===== src/rtl/dsp_z_accum_pkg.sv =====
// Shared types and default widths for the DSP product accumulator.
package dsp_z_accum_pkg;

  localparam int unsigned ZWidthDef   = 38;
  localparam int unsigned AccWidthDef = 48;
  localparam int unsigned OutWidthDef = 20;
  localparam int unsigned CntWidthDef = 8;
  localparam int unsigned ShiftWidth  = 6;

  typedef enum logic [0:0] {
    StAccum,
    StHold
  } state_e;

endpackage


===== src/rtl/dsp_z_accum_rndsat.sv =====
// Combinational arithmetic shift, optional round-half-up and signed saturation.
// Rounding is enabled by defining DSP_Z_ACCUM_ROUND_EN.
module dsp_z_accum_rndsat
  import dsp_z_accum_pkg::*;
#(
  parameter int unsigned ACC_WIDTH = AccWidthDef,
  parameter int unsigned OUT_WIDTH = OutWidthDef
) (
  input  logic [ACC_WIDTH-1:0]  sum_i,
  input  logic [ShiftWidth-1:0] shamt_i,
  output logic [OUT_WIDTH-1:0]  data_o,
  output logic                  sat_o
);

  // One guard bit so adding the rounding constant can never overflow.
  localparam int unsigned W = ACC_WIDTH + 1;
  localparam logic signed [W-1:0] MaxVal = {{(W - OUT_WIDTH + 1){1'b0}}, {(OUT_WIDTH - 1){1'b1}}};
  localparam logic signed [W-1:0] MinVal = ~MaxVal;

  logic signed [W-1:0] ext;
  logic signed [W-1:0] rnd;
  logic signed [W-1:0] shifted;

  always_comb begin
    ext = $signed({sum_i[ACC_WIDTH-1], sum_i});
    rnd = '0;
`ifdef DSP_Z_ACCUM_ROUND_EN
    if (shamt_i != '0) begin
      rnd = W'(1) << (shamt_i - 1'b1);
    end
`endif
    shifted = (ext + rnd) >>> shamt_i;

    sat_o  = 1'b0;
    data_o = shifted[OUT_WIDTH-1:0];
    if (shifted > MaxVal) begin
      sat_o  = 1'b1;
      data_o = MaxVal[OUT_WIDTH-1:0];
    end else if (shifted < MinVal) begin
      sat_o  = 1'b1;
      data_o = MinVal[OUT_WIDTH-1:0];
    end
  end

endmodule


===== src/rtl/dsp_z_accum.sv =====
// Frame accumulator for DSP z_o products with shift/round/saturate and a valid/ready result port.
// Optional rounding macro: DSP_Z_ACCUM_ROUND_EN (handled inside dsp_z_accum_rndsat).
module dsp_z_accum
  import dsp_z_accum_pkg::*;
#(
  parameter int unsigned Z_WIDTH   = ZWidthDef,
  parameter int unsigned ACC_WIDTH = AccWidthDef,
  parameter int unsigned OUT_WIDTH = OutWidthDef,
  parameter int unsigned CNT_WIDTH = CntWidthDef
) (
  input  logic                  clock_i,
  input  logic                  reset_i,
  input  logic [Z_WIDTH-1:0]    z_i,
  input  logic                  z_valid_i,
  input  logic                  z_last_i,
  input  logic [ShiftWidth-1:0] shift_i,
  output logic                  z_ready_o,
  output logic [OUT_WIDTH-1:0]  out_data_o,
  output logic                  out_sat_o,
  output logic [CNT_WIDTH-1:0]  out_count_o,
  output logic                  out_valid_o,
  input  logic                  out_ready_i
);

  state_e                  state_q, state_d;
  logic [ACC_WIDTH-1:0]    acc_q;
  logic [CNT_WIDTH-1:0]    cnt_q;
  logic [ShiftWidth-1:0]   shift_q;
  logic [OUT_WIDTH-1:0]    out_data_q;
  logic                    out_sat_q;
  logic [CNT_WIDTH-1:0]    out_count_q;

  logic                    accept;
  logic                    first;
  logic [ACC_WIDTH-1:0]    z_ext;
  logic [ACC_WIDTH-1:0]    sum_d;
  logic [CNT_WIDTH-1:0]    cnt_d;
  logic [ShiftWidth-1:0]   shift_sel;
  logic [ShiftWidth-1:0]   shift_eff;
  logic [OUT_WIDTH-1:0]    rs_data;
  logic                    rs_sat;

  assign z_ready_o   = (state_q == StAccum);
  assign out_valid_o = (state_q == StHold);
  assign out_data_o  = out_data_q;
  assign out_sat_o   = out_sat_q;
  assign out_count_o = out_count_q;

  // A zero beat count marks the start of a frame; the count saturates, so it never wraps to 0.
  always_comb begin
    accept    = z_valid_i & z_ready_o;
    first     = (cnt_q == '0);
    z_ext     = {{(ACC_WIDTH - Z_WIDTH){z_i[Z_WIDTH-1]}}, z_i};
    sum_d     = first ? z_ext : acc_q + z_ext;
    cnt_d     = first ? CNT_WIDTH'(1) : ((&cnt_q) ? cnt_q : cnt_q + 1'b1);
    shift_sel = first ? shift_i : shift_q;
    shift_eff = (shift_sel >= ShiftWidth'(ACC_WIDTH)) ? ShiftWidth'(ACC_WIDTH - 1) : shift_sel;
  end

  dsp_z_accum_rndsat #(
    .ACC_WIDTH(ACC_WIDTH),
    .OUT_WIDTH(OUT_WIDTH)
  ) u_rndsat (
    .sum_i  (sum_d),
    .shamt_i(shift_eff),
    .data_o (rs_data),
    .sat_o  (rs_sat)
  );

  always_comb begin
    state_d = state_q;
    unique case (state_q)
      StAccum: if (accept && z_last_i) state_d = StHold;
      StHold:  if (out_ready_i) state_d = StAccum;
      default: state_d = StAccum;
    endcase
  end

  always_ff @(posedge clock_i) begin
    if (reset_i) begin
      state_q     <= StAccum;
      acc_q       <= '0;
      cnt_q       <= '0;
      shift_q     <= '0;
      out_data_q  <= '0;
      out_sat_q   <= 1'b0;
      out_count_q <= '0;
    end else begin
      state_q <= state_d;
      if (accept) begin
        if (z_last_i) begin
          acc_q       <= '0;
          cnt_q       <= '0;
          out_data_q  <= rs_data;
          out_sat_q   <= rs_sat;
          out_count_q <= cnt_d;
        end else begin
          acc_q <= sum_d;
          cnt_q <= cnt_d;
          if (first) shift_q <= shift_i;
        end
      end
    end
  end

endmodule

===== config.mk =====
export PLATFORM = ihp-sg13g2
export DESIGN_NAME = dsp_z_accum
export DESIGN_NICKNAME = d
export VERILOG_FILES = /design/src/rtl/dsp_z_accum_pkg.sv /design/src/rtl/dsp_z_accum_rndsat.sv /design/src/rtl/dsp_z_accum.sv
export SDC_FILE = /design/constraint.sdc
export NUM_CORES = 1
export LEC_CHECK = 0
export BUFFER_PORTS_ARGS = -buffer_cell sg13g2_buf_2
export CAP_MARGIN = 10
export CORE_MARGIN = 20
export CORE_UTILIZATION = 60
export DETAILED_ROUTE_END_ITERATION = 8
export PLACE_DENSITY = 0.8
export SLEW_MARGIN = 0
export SYNTH_ARGS = -nofsm -noshare
export SYNTH_HDL_FRONTEND = slang
export SYNTH_HIERARCHICAL = 1
export SYNTH_SLANG_ARGS = --single-unit

===== constraint.sdc =====
create_clock -name clock_i -period 5 [get_ports clock_i]
set_input_delay 0.5 -clock clock_i [delete_from_list [all_inputs] [get_ports clock_i]]
set_output_delay 0.5 -clock clock_i [all_outputs]
set_load 0.005 [all_outputs]

==> summary.txt, run 1 <==
Outcome: finished with violations
Failing checks: max-fanout violations
Skew-Pair Late Insertion Delay: 0.31 ns
R2R Path Start: acc_q[0]$_SDFFE_PP0P_
N_taps: 0
I/O pins: 80
Max Cap Viol: 0
Netlist Area Pre-Place: 21100 sq um
Final wirelength: 46200 um
Distinct cells, synth: 43
R2R setup slack: 0.55 ns
Critical path data arrival time: 4.70 ns
Cell depth of the worst hold path: 2
Worst hold slack: 0.285 ns
Internal power: 1960 uW
Initial antenna violation count: 0
Num Clock Sinks: 92
Fmax: 0.222 GHz
CP Launch Type: input pin
CTS resizes: 0
# rows: 48
Clock buffer depth: 2
Largest net degree at the start of global routing: 17
Worst Path Max Fanout: 8
Switching share of power: 29.1%
Overall die area: 51800 sq um
FF+latch count, synth: 92
Final hold vios: 0
Overall power: 2770 uW
Post-CTS Hold Buffers: 0
Area occupied by multi-input gates: 14300 sq um
WL/cell: 26.8 um
# port buffers: 79
Critical-path cell with the highest stage delay: xnor2_1
Layout cell share with drive strength beyond 1: 7.20%
Gate count of the mapped netlist: 1568
Pwr dens: 123 nW/um^2
Clk_skew: 0.0117 ns
Fin nets: 1770
Hold path start: out_count_o[7]$_SDFFE_PP0P_
Critical path class: input pin to flip-flop
Worst-Margin Slew: 0.449 ns
Max stage delay on crit path: 0.31 ns
Drt first pass iters: 5
Initial Util: 62.2%
P&R area growth vs syn: 6.55%
Yosys top cell by area: dfrbpq_1
Clock-pin slew on the worst setup and hold paths: 0.03 ns
Hold-critical path endpoint: out_count_o[7]$_SDFFE_PP0P_
Setup TNS: 0 ns
Antenna cells: 0
Iteration-0 DRC Markers: 914
RSZ-0062 raised after global routing: false
Worst VDD drop: 6.84 mV
Vias per cell: 6.80
Core box area: 34000 sq um
Syn avg cell area: 13.5 sq um
Reg-to-Reg End: out_data_o[18]$_SDFFE_PP0P_
Grt ovf: 0
Die width: 228 um
Max-fanout violation count: 1
Type of the worst min-delay path: flip-flop to flip-flop
Max_slew headroom: 82.1%
Number of remaining DRC errors: 0
Crit share post-route: 90.1%
Global-route wire length before repair: 72700 um
CP Capture Type: flip-flop
Routed Antenna Nets: 0
Routability cong.: 0.543
H-Tree Depth: 4
Sw power: 805 uW
Number of global-route vias before repair: 11400
Yosys warning count: 4
Final Max Tran Viols: 0
Vias: 11700
Combinational Power Share: 35.0%
Post-synth top area share: 21.4%
Register Area: 4510 sq um
Clock network power share: 26.4%
Minimum clock period: 4.51 ns
Setup violators final: 0
Dpl hpwl: 37000 um
GRT Util Overall: 11.7%
Fillcell total: 1736
Die Span Y: 228 um
Postcts setup bufs: 0
CTS root buffer: buf_8
Cell leakage power: 0.836 uW
Synth top area cells: dfrbpq_1, mux2_1, mux4_1, xnor2_1, nor2_1
Reg2Reg Depth: 25
Num CTS Buffers: 17
Sequential fraction of the synthesis area: 21.4%
CTS tree: built
Flop pwr share: 38.6%
WP data required: 5.19 ns
Most frequent cells in the layout: nor2_1, buf_1, nand2_1, mux2_1, o21ai_1
Commonest non-fill, non-tap cell in the layout: nor2_1
[layer usage]
metal   wire length (um)  up-vias  global-route usage [%]
Metal1                 -     5797                       -
Metal5                 0        -                       0
Metal4              2940        0                   0.384
Metal2             23100     5422                    29.6
Metal3             20100      493                    18.1
[sequential cells by signal, indices dropped and copies added, names as in the netlist]
register / count
acc_q: 48
out_count_o: 8
out_sat_o: 1
out_data_o: 20
out_valid_o: 1
cnt_q: 8
shift_q: 6
[metrics by stage]
| step | setup WS (ns) | area [sq um] | utilization, % | cells |
|---|---|---|---|---|
| after floorplan | 1.03 | 21800 | - | 1659 |
| after global placement | 0.335 | 21700 | 64.0 | 1702 |
| after detailed placement | 0.224 | 21700 | 64.0 | 1702 |
| after CTS | 0.551 | 22500 | 66.2 | 1723 |
| after global routing | 0.187 | 22500 | 66.2 | 1723 |
| final | 0.494 | 22500 | 66.2 | 1723 |
[Yosys cell counts (all sizes together)]
library cell	n
nand4	16
mux4	44
nand2	136
and3	12
or2	30
nand2b	22
nor4	21
a221oi	27
nand3b	9
or3	7
tiehi	1
dlygate4sd2	1
inv	83
o21ai	105
buf	177
a21o	41
nor2	149
mux2	133
and2	48
xnor2	77
xor2	30
nor2b	17
and4	4
a22oi	82
dfrbpq	92
or4	6
nand3	51
a21oi	99
nor3	48
[worst max-delay path, delay by kind of cell]
family / cells / cell delay (ns)
compound gates: 10 / 1.73
mux: 2 / 0.46
buf+inv: 4 / 0.48
xor+xnor: 2 / 0.41
simple gates: 8 / 1.10
[power by group through the flow]
stage          clock network [uW]  registers (uW)  logic, uW
6_report                      730            1070        969
4_1_cts                       738            1070        949
3_5_place_dp                    0            1080        943
5_1_grt                       768            1070       1040
3_3_place_gp                    0            1070        927
2_1_floorplan                   0            1060        776
[cell families (layout without fill, tap and decap cells)]
| group | count (synthesis) | count (layout) | share of synthesized area, % |
|---|---|---|---|
| simple gates | 576 | 576 | 23.8 |
| other cells | 1 | 92 | 0.0344 |
| compound gates | 354 | 354 | 17.3 |
| mux | 177 | 177 | 19.4 |
| flops | 92 | 92 | 21.4 |
| buf+inv | 261 | 325 | 10.7 |
| xor+xnor | 107 | 107 | 7.36 |
[cell type report]
| class | count | share of cell area, % |
|---|---|---|
| inverter | 83 | 2.04 |
| sequential | 92 | 20.0 |
| timing repair buffer | 221 | 7.80 |
| multi-input combinational | 1214 | 63.7 |
| clock inverter | 4 | 0.0968 |
| tie | 92 | 2.97 |
| clock buffer | 17 | 3.33 |
[how the worst max path moves through the flow]
| stage | startpoint | to | slack (ns) | cells past startpoint |
|---|---|---|---|---|
| 6_report | z_i[1] | out_data_o[18]$_SDFFE_PP0P_ | 0.49 | 26 |
| 3_5_place_dp | z_i[1] | out_data_o[17]$_SDFFE_PP0P_ | 0.22 | 25 |
| 3_3_place_gp | z_i[1] | out_data_o[18]$_SDFFE_PP0P_ | 0.34 | 25 |
| 2_1_floorplan | z_i[1] | out_data_o[18]$_SDFFE_PP0P_ | 1.03 | 27 |
| 5_1_grt | z_i[1] | out_data_o[17]$_SDFFE_PP0P_ | 0.19 | 25 |
| 4_1_cts | z_i[1] | out_data_o[17]$_SDFFE_PP0P_ | 0.55 | 25 |
No activity file was read; power rests on OpenSTA's default activity.
==> run 2: changes to the inputs <==
--- a/config.mk
+++ b/config.mk
@@ -10,9 +10,8 @@
 export CORE_MARGIN = 20
 export CORE_UTILIZATION = 60
 export DETAILED_ROUTE_END_ITERATION = 8
-export PLACE_DENSITY = 0.8
+export PLACE_DENSITY = 0.79
 export SLEW_MARGIN = 0
 export SYNTH_ARGS = -nofsm -noshare
 export SYNTH_HDL_FRONTEND = slang
-export SYNTH_HIERARCHICAL = 1
 export SYNTH_SLANG_ARGS = --single-unit
==> constraint.sdc (replaced) <==
create_clock -name clock_i -period 5 [get_ports clock_i]
set_input_delay 0.25 -clock clock_i [delete_from_list [all_inputs] [get_ports clock_i]]
set_output_delay 0.25 -clock clock_i [all_outputs]
set_load 0.005 [all_outputs]
==> run 2 against run 1 <==
The flow still finishes with violations (max-fanout violations). Setup slack improved by 0.040 ns. Sequential power barely moved. Non-clock buffer count rose by 81. First-iteration DRC count rose by 140%. Count of clock-buffer cells in the layout did not move. Clock power rose by 6.2%. Synthesized cell count rose by 62%. Die area rose by 32%. Clock skew fell by 0.0053 ns. Core utilization fell by 4.2 points. Sequential share of layout area fell by 4.8 points.
==> summary.txt, run 2 <==
Outcome: finished with violations
Failing checks: max-fanout violations
Vias: 19800 (+69%)
Overall power: 3030 uW (+9.6%)
Metal4 routed WL: 11000 um (+270%)
Metal3 usage: 23.8% (+5.6 points)
Max_slew headroom: 78.0% (-4.1 points)
Cell leakage power: 1.24 uW (+48%)
Clk_skew: 0.00636 ns (-0.00534 ns)
Most frequent cells in the layout: nor2_1, nand2_1, buf_1, a21oi_1, o21ai_1
Top_reg_cell synth: dfrbpq_1
Critical path class: flip-flop to flip-flop
Dpl cell area: 28700 sq um (+32%)
Metal2 Track Usage GR: 36.2% (+6.6 points)
Cell area after layout: 29500 sq um (+31%)
Worst hold slack: 0.127 ns (-0.158 ns)
P&R area growth vs syn: 0.519%
WL Metal2: 33700 um (+46%)
Setup TNS: 0 ns (unchanged)
Num CTS Buffers: 17 (unchanged)
Initial antenna violation count: 0 (unchanged)
H-Tree Depth: 4 (unchanged)
N_taps: 0 (unchanged)
Type of the worst min-delay path: input pin to flip-flop
Die Span Y: 261 um (+15%)
Yosys top cell by area: dfrbpq_1
Overall die area: 68200 sq um (+32%)
Sequential fraction of the synthesis area: 15.4% (-6.0 points)
Worst-Margin Slew: 0.552 ns (+0.102 ns)
CTS root buffer: buf_8
Yosys warning count: 1 (-3)
Worst Path Max Fanout: 8 (unchanged)
FF+latch count, synth: 92 (unchanged)
Synth top area cells: dfrbpq_1, nor2_1, a21oi_1, o21ai_1, nand2_1
CTS tree: built
Antenna cells: 0 (unchanged)
Clock-pin slew on the worst setup and hold paths: 0.03 ns (about the same)
Post-CTS Hold Buffers: 0 (unchanged)
Max FFs per register: 48 (unchanged)
R2R setup slack: 0.53 ns (-0.02 ns)
Crit share post-route: 89.3% (-0.79 points)
Syn avg cell area: 11.6 sq um (-14%)
Critical path data arrival time: 4.66 ns (-0.04 ns)
Grt ovf: 0 (unchanged)
Largest net degree at the start of global routing: 17 (unchanged)
Most frequent cell after synthesis: nor2_1
Layout cell share with drive strength beyond 1: 5.40% (-1.8 points)
Max-fanout violation count: 1 (unchanged)
RSZ-0062 raised after global routing: false
WP data required: 5.19 ns (about the same)
Clock buffer depth: 2 (unchanged)
# rows: 57 (+19%)
Routability cong.: 0.598 (+10%)
Die width: 261 um (+15%)
Drt first pass iters: 5 (unchanged)
Metal3 wire len: 35800 um (+78%)
WL/cell: 31.5 um (+18%)
Busiest grt layer: Metal2
GRT Util Overall: 15.1% (+3.4 points)
Commonest non-fill, non-tap cell in the layout: nor2_1
Initial Util: 61.7% (-0.44 points)
Final Max Tran Viols: 0 (unchanged)
Core box area: 47600 sq um (+40%)
CP Capture Type: flip-flop
Top reg by flops: acc_q
# port buffers: 79 (unchanged)
Number of remaining DRC errors: 0 (unchanged)
Synth top cells by count: nor2_1, nand2_1, a21oi_1, buf_1, o21ai_1
Worst VDD drop: 3.08 mV (-55%)
I/O pins: 80 (unchanged)
Final hold vios: 0 (unchanged)
Setup violators final: 0 (unchanged)
Global-route wire length before repair: 124000 um (+70%)
Critical path capture point: out_data_o[14]$_SDFFE_PP0P_
Final worst slack: 0.534 ns (+0.0396 ns)
Minimum clock period: 4.47 ns (-0.0396 ns)
CP Launch Type: flip-flop
Skew-Pair Late Insertion Delay: 0.30 ns (about the same)
Netlist Area Pre-Place: 29400 sq um (+39%)
Post-synth top area share: 15.4% (-6.0 points)
Reg2Reg Depth: 20 (-20%)
Fmax: 0.224 GHz (+0.89%)
Final wirelength: 81100 um (+76%)
Number of global-route vias before repair: 18000 (+59%)
Gate count of the mapped netlist: 2537 (+62%)
Routed Antenna Nets: 0 (unchanged)
CTS resizes: 0 (unchanged)
Fin nets: 2619 (+48%)
R2R Path Start: acc_q[0]$_SDFFE_PP0P_
Metal4 usage in global routing: 1.95% (+1.6 points)
CP startpoint: acc_q[0]$_SDFFE_PP0P_
Max Cap Viol: 0 (unchanged)
Pre-CTS setup slack: 0.625 ns (+0.401 ns)
Num Clock Sinks: 92 (unchanged)
Distinct cells, synth: 40 (-7.0%)
Vias per cell: 7.68 (+13%)
Iteration-0 DRC Markers: 2150 (+140%)
Pwr dens: 103 nW/um^2 (-16%)
Postcts setup bufs: 0 (unchanged)
Dpl hpwl: 65000 um (+76%)
Reg-to-Reg End: out_data_o[14]$_SDFFE_PP0P_
[run 2: layer usage]
layer / part of all wire [%] / vias to the layer above
Metal5: 0.80 / -
Metal4: 14 / 90
Metal3: 44 / 1729
Metal2: 42 / 8983
Metal1: - / 8951
[run 2: area by class of cell]
class | instances | area [sq um]
clock buffer | 17 | 749
clock inverter | 4 | 21.8
fill | 2712 | 18100
inverter | 58 | 316
multi-input combinational | 2007 | 20900
sequential | 92 | 4510
tie | 92 | 668
timing repair buffer | 302 | 2340
[run 2: cell families after synthesis]
kind of cell	count (synthesis)	synth area share, %
mux	79	6.32
simple gates	1147	35.2
xor+xnor	100	4.94
compound gates	681	24.7
flops	92	15.4
buf+inv	437	13.4
other cells	1	0.0247
[run 2: worst min path at each step]
stage,to,cells after the start,from
2_1_floorplan,shift_q[1]$_SDFFE_PP0P_,2,shift_q[1]$_SDFFE_PP0P_
3_3_place_gp,out_data_o[19]$_SDFFE_PP0P_,2,out_data_o[19]$_SDFFE_PP0P_
3_5_place_dp,out_data_o[19]$_SDFFE_PP0P_,2,out_data_o[19]$_SDFFE_PP0P_
4_1_cts,shift_q[0]$_SDFFE_PP0P_,2,reset_i
5_1_grt,shift_q[0]$_SDFFE_PP0P_,2,reset_i
6_report,shift_q[0]$_SDFFE_PP0P_,2,reset_i
[run 2: where the power goes]
part | switching [uW] | internal (uW)
clock | 292 | 482
sequential | 25.1 | 1050
combinational | 759 | 423
total | 1080 | 1950
[run 2: worst max-delay path, stage by stage, from the launching register on]
cell and delay [ns]:
dfrbpq_1 0.21, and2_2 0.12, a221oi_1 0.28, o21ai_1 0.22
a221oi_1 0.36, or4_1 0.30, a21o_2 0.22, buf_2 0.16
a221oi_1 0.10, a221oi_1 0.33, or3_1 0.20, buf_1 0.19
a21oi_1 0.13, nor4_1 0.35, nand3_1 0.15, o21ai_1 0.12
nand4_1 0.33, buf_1 0.19, buf_1 0.15, a21oi_1 0.13
or3_1 0.12
[run 2: per-stage QoR]
stage	util, %	std cells
floorplan	-	2628
global placement	60.4	2551
detailed placement	60.4	2551
CTS	62.0	2572
global route	62.0	2572
finish	62.0	2572
==> run 3: changes to the inputs <==
--- a/config.mk
+++ b/config.mk
@@ -9,6 +9,7 @@
 export CAP_MARGIN = 10
 export CORE_MARGIN = 20
 export CORE_UTILIZATION = 60
+export CTS_BUF_LIST = sg13g2_buf_8
 export DETAILED_ROUTE_END_ITERATION = 8
 export PLACE_DENSITY = 0.79
 export SLEW_MARGIN = 0
==> run 3 against run 2 <==
The run still ends with max-fanout violations unresolved. Die area is the same. Maximum frequency grew 0.70%. Sequential cell count is the same. Core utilization shrank 0.73 points. Clock power shrank 35%. Clock skew grew 0.0037 ns. Register-to-register slack gained 0.03 ns. Non-clock buffer count is the same. Critical path type unchanged. Largest power group unchanged.
==> summary.txt, run 3 (synthesis gave the netlist of run 2 again) <==
P&R area growth vs syn: -0.667%
Grt ovf: 0 (unchanged)
Critical path class: flip-flop to flip-flop
RSZ-0062 raised after global routing: false
Max_slew headroom: 77.8% (-0.25 points)
Number of remaining DRC errors: 0 (unchanged)
Die Span Y: 261 um (unchanged)
# port buffers: 79 (unchanged)
Num CTS Buffers: 17 (unchanged)
# rows: 57 (unchanged)
Cell depth of the worst hold path: 2 (unchanged)
Worst VDD drop: 2.66 mV (-14%)
Top reg by flops: acc_q
Cell leakage power: 1.25 uW (+0.67%)
WP data required: 5.12 ns (-0.07 ns)
R2R Path Start: acc_q[0]$_SDFFE_PP0P_
Clock buffer depth: 2 (unchanged)
Metal3 wire len: 35600 um (-0.70%)
Skew-Pair Late Insertion Delay: 0.24 ns (-0.06 ns)
Setup TNS: 0 ns (unchanged)
Worst-Margin Slew: 0.558 ns (+0.00618 ns)
Commonest non-fill, non-tap cell in the layout: nor2_1
Post-CTS Hold Buffers: 0 (unchanged)
Fin nets: 2619 (unchanged)
Routed Antenna Nets: 0 (unchanged)
CTS resizes: 0 (unchanged)
Failing checks: max-fanout violations
R2R setup slack: 0.56 ns (+0.03 ns)
Initial antenna violation count: 0 (unchanged)
Hold-critical path endpoint: shift_q[0]$_SDFFE_PP0P_
Vias per cell: 7.61 (-0.87%)
Max-fanout violation count: 1 (unchanged)
Final hold vios: 0 (unchanged)
Dpl hpwl: 65000 um (unchanged)
Outcome: finished with violations
Clk_skew: 0.0100 ns (+0.00367 ns)
CP Launch Type: flip-flop
Metal4 routed WL: 10600 um (-2.9%)
Most frequent cells in the layout: nor2_1, nand2_1, buf_1, a21oi_1, o21ai_1
Antenna cells: 0 (unchanged)
H-Tree Depth: 4 (unchanged)
Fillcell total: 2755 (+1.6%)
Pwr dens: 94.5 nW/um^2 (-8.0%)
Minimum clock period: 4.44 ns (-0.0310 ns)
I/O pins: 80 (unchanged)
Final Util: 61.3% (-0.73 points)
Vias: 19600 (-0.87%)
Iteration-0 DRC Markers: 2133 (-0.79%)
Postcts setup bufs: 0 (unchanged)
Reg2Reg Depth: 21 (+5.0%)
Num Clock Sinks: 92 (unchanged)
Global-route wire length before repair: 123000 um (-0.65%)
Max Used Layer: Metal5
Worst Path Max Fanout: 8 (unchanged)
CP Capture Type: flip-flop
Type of the worst min-delay path: input pin to flip-flop
Final Max Tran Viols: 0 (unchanged)
Overall die area: 68200 sq um (unchanged)
Hold path start: reset_i
Largest net degree at the start of global routing: 17 (unchanged)
GRT Util Overall: 15.0% (-0.13 points)
Critical path data arrival time: 4.56 ns (-0.10 ns)
Fmax: 0.225 GHz (+0.70%)
CTS tree: built
Die width: 261 um (unchanged)
Initial Util: 61.7% (unchanged)
Max FFs per register: 48 (unchanged)
Drt first pass iters: 5 (unchanged)
CTS root buffer: buf_8
Reg-to-Reg End: out_data_o[14]$_SDFFE_PP0P_
Crit share post-route: 88.7% (-0.62 points)
Core box area: 47600 sq um (unchanged)
Worst hold slack: 0.189 ns (+0.0614 ns)
Number of global-route vias before repair: 18000 (+0.044%)
Layout cell share with drive strength beyond 1: 5.40% (unchanged)
N_taps: 0 (unchanged)
Clock-pin slew on the worst setup and hold paths: 0.04 ns (about the same)
WL/cell: 31.3 um (-0.80%)
Routability cong.: 0.598 (unchanged)
Max Cap Viol: 0 (unchanged)
Setup violators final: 0 (unchanged)
Final wirelength: 80500 um (-0.80%)
WL Metal2: 33500 um (-0.54%)
[run 3: how the worst max path moves through the flow]
stage,startpoint,endpoint,cells past startpoint
3_5_place_dp,z_i[0],out_data_o[14]$_SDFFE_PP0P_,21
2_1_floorplan,z_i[0],out_data_o[9]$_SDFFE_PP0P_,29
4_1_cts,acc_q[0]$_SDFFE_PP0P_,out_data_o[14]$_SDFFE_PP0P_,21
3_3_place_gp,z_i[0],out_data_o[14]$_SDFFE_PP0P_,22
5_1_grt,acc_q[0]$_SDFFE_PP0P_,out_data_o[14]$_SDFFE_PP0P_,21
6_report,acc_q[0]$_SDFFE_PP0P_,out_data_o[14]$_SDFFE_PP0P_,21
[run 3: report_power, final]
group / total, uW / internal, uW / switching [uW]
Combinational: 1180 / 423 / 755
Sequential: 1070 / 1050 / 25.2
Clock: 506 / 251 / 254
[run 3: area by class of cell]
type                       count  area, sq um  share of cell area, %
tie                           92          668                   2.29
clock inverter                 4         21.8                 0.0747
multi-input combinational   2007        20900                   71.7
sequential                    92         4510                   15.5
timing repair buffer         302         2340                   8.04
clock buffer                  17          401                   1.37
inverter                      58          316                   1.08
[run 3: per-layer routing]
layer / vias up / global-route usage [%]
Metal3: 1725 / 23.8
Metal5: - / 0.0954
Metal1: 8947 / -
Metal4: 87 / 2.00
Metal2: 8823 / 35.6
[run 3: stage by stage]
step | setup slack, ns | total power, uW | area [sq um] | std cells
final | 0.565 | 2760 | 29200 | 2572
after detailed placement | 0.625 | 2210 | 28700 | 2551
after CTS | 0.726 | 2720 | 29200 | 2572
after global routing | 0.250 | 2870 | 29200 | 2572
after floorplan | 1.58 | 1950 | 30000 | 2628
after global placement | 0.745 | 2190 | 28700 | 2551
[run 3: critical path: stages, from the launching register on]
cell and delay, ns:
dfrbpq_1 0.22, and2_2 0.12, a221oi_1 0.28, o21ai_1 0.22, a221oi_1 0.37, or4_1 0.30
a21o_1 0.21, buf_1 0.17, buf_1 0.16, nand3b_1 0.18, nand4_1 0.14, a21oi_1 0.09
nor4_1 0.26, nand4_1 0.31, nor4_2 0.15, nand4_1 0.14, o21ai_1 0.12, nand4_1 0.31
buf_1 0.19, buf_1 0.15, a21oi_1 0.12, or3_1 0.12
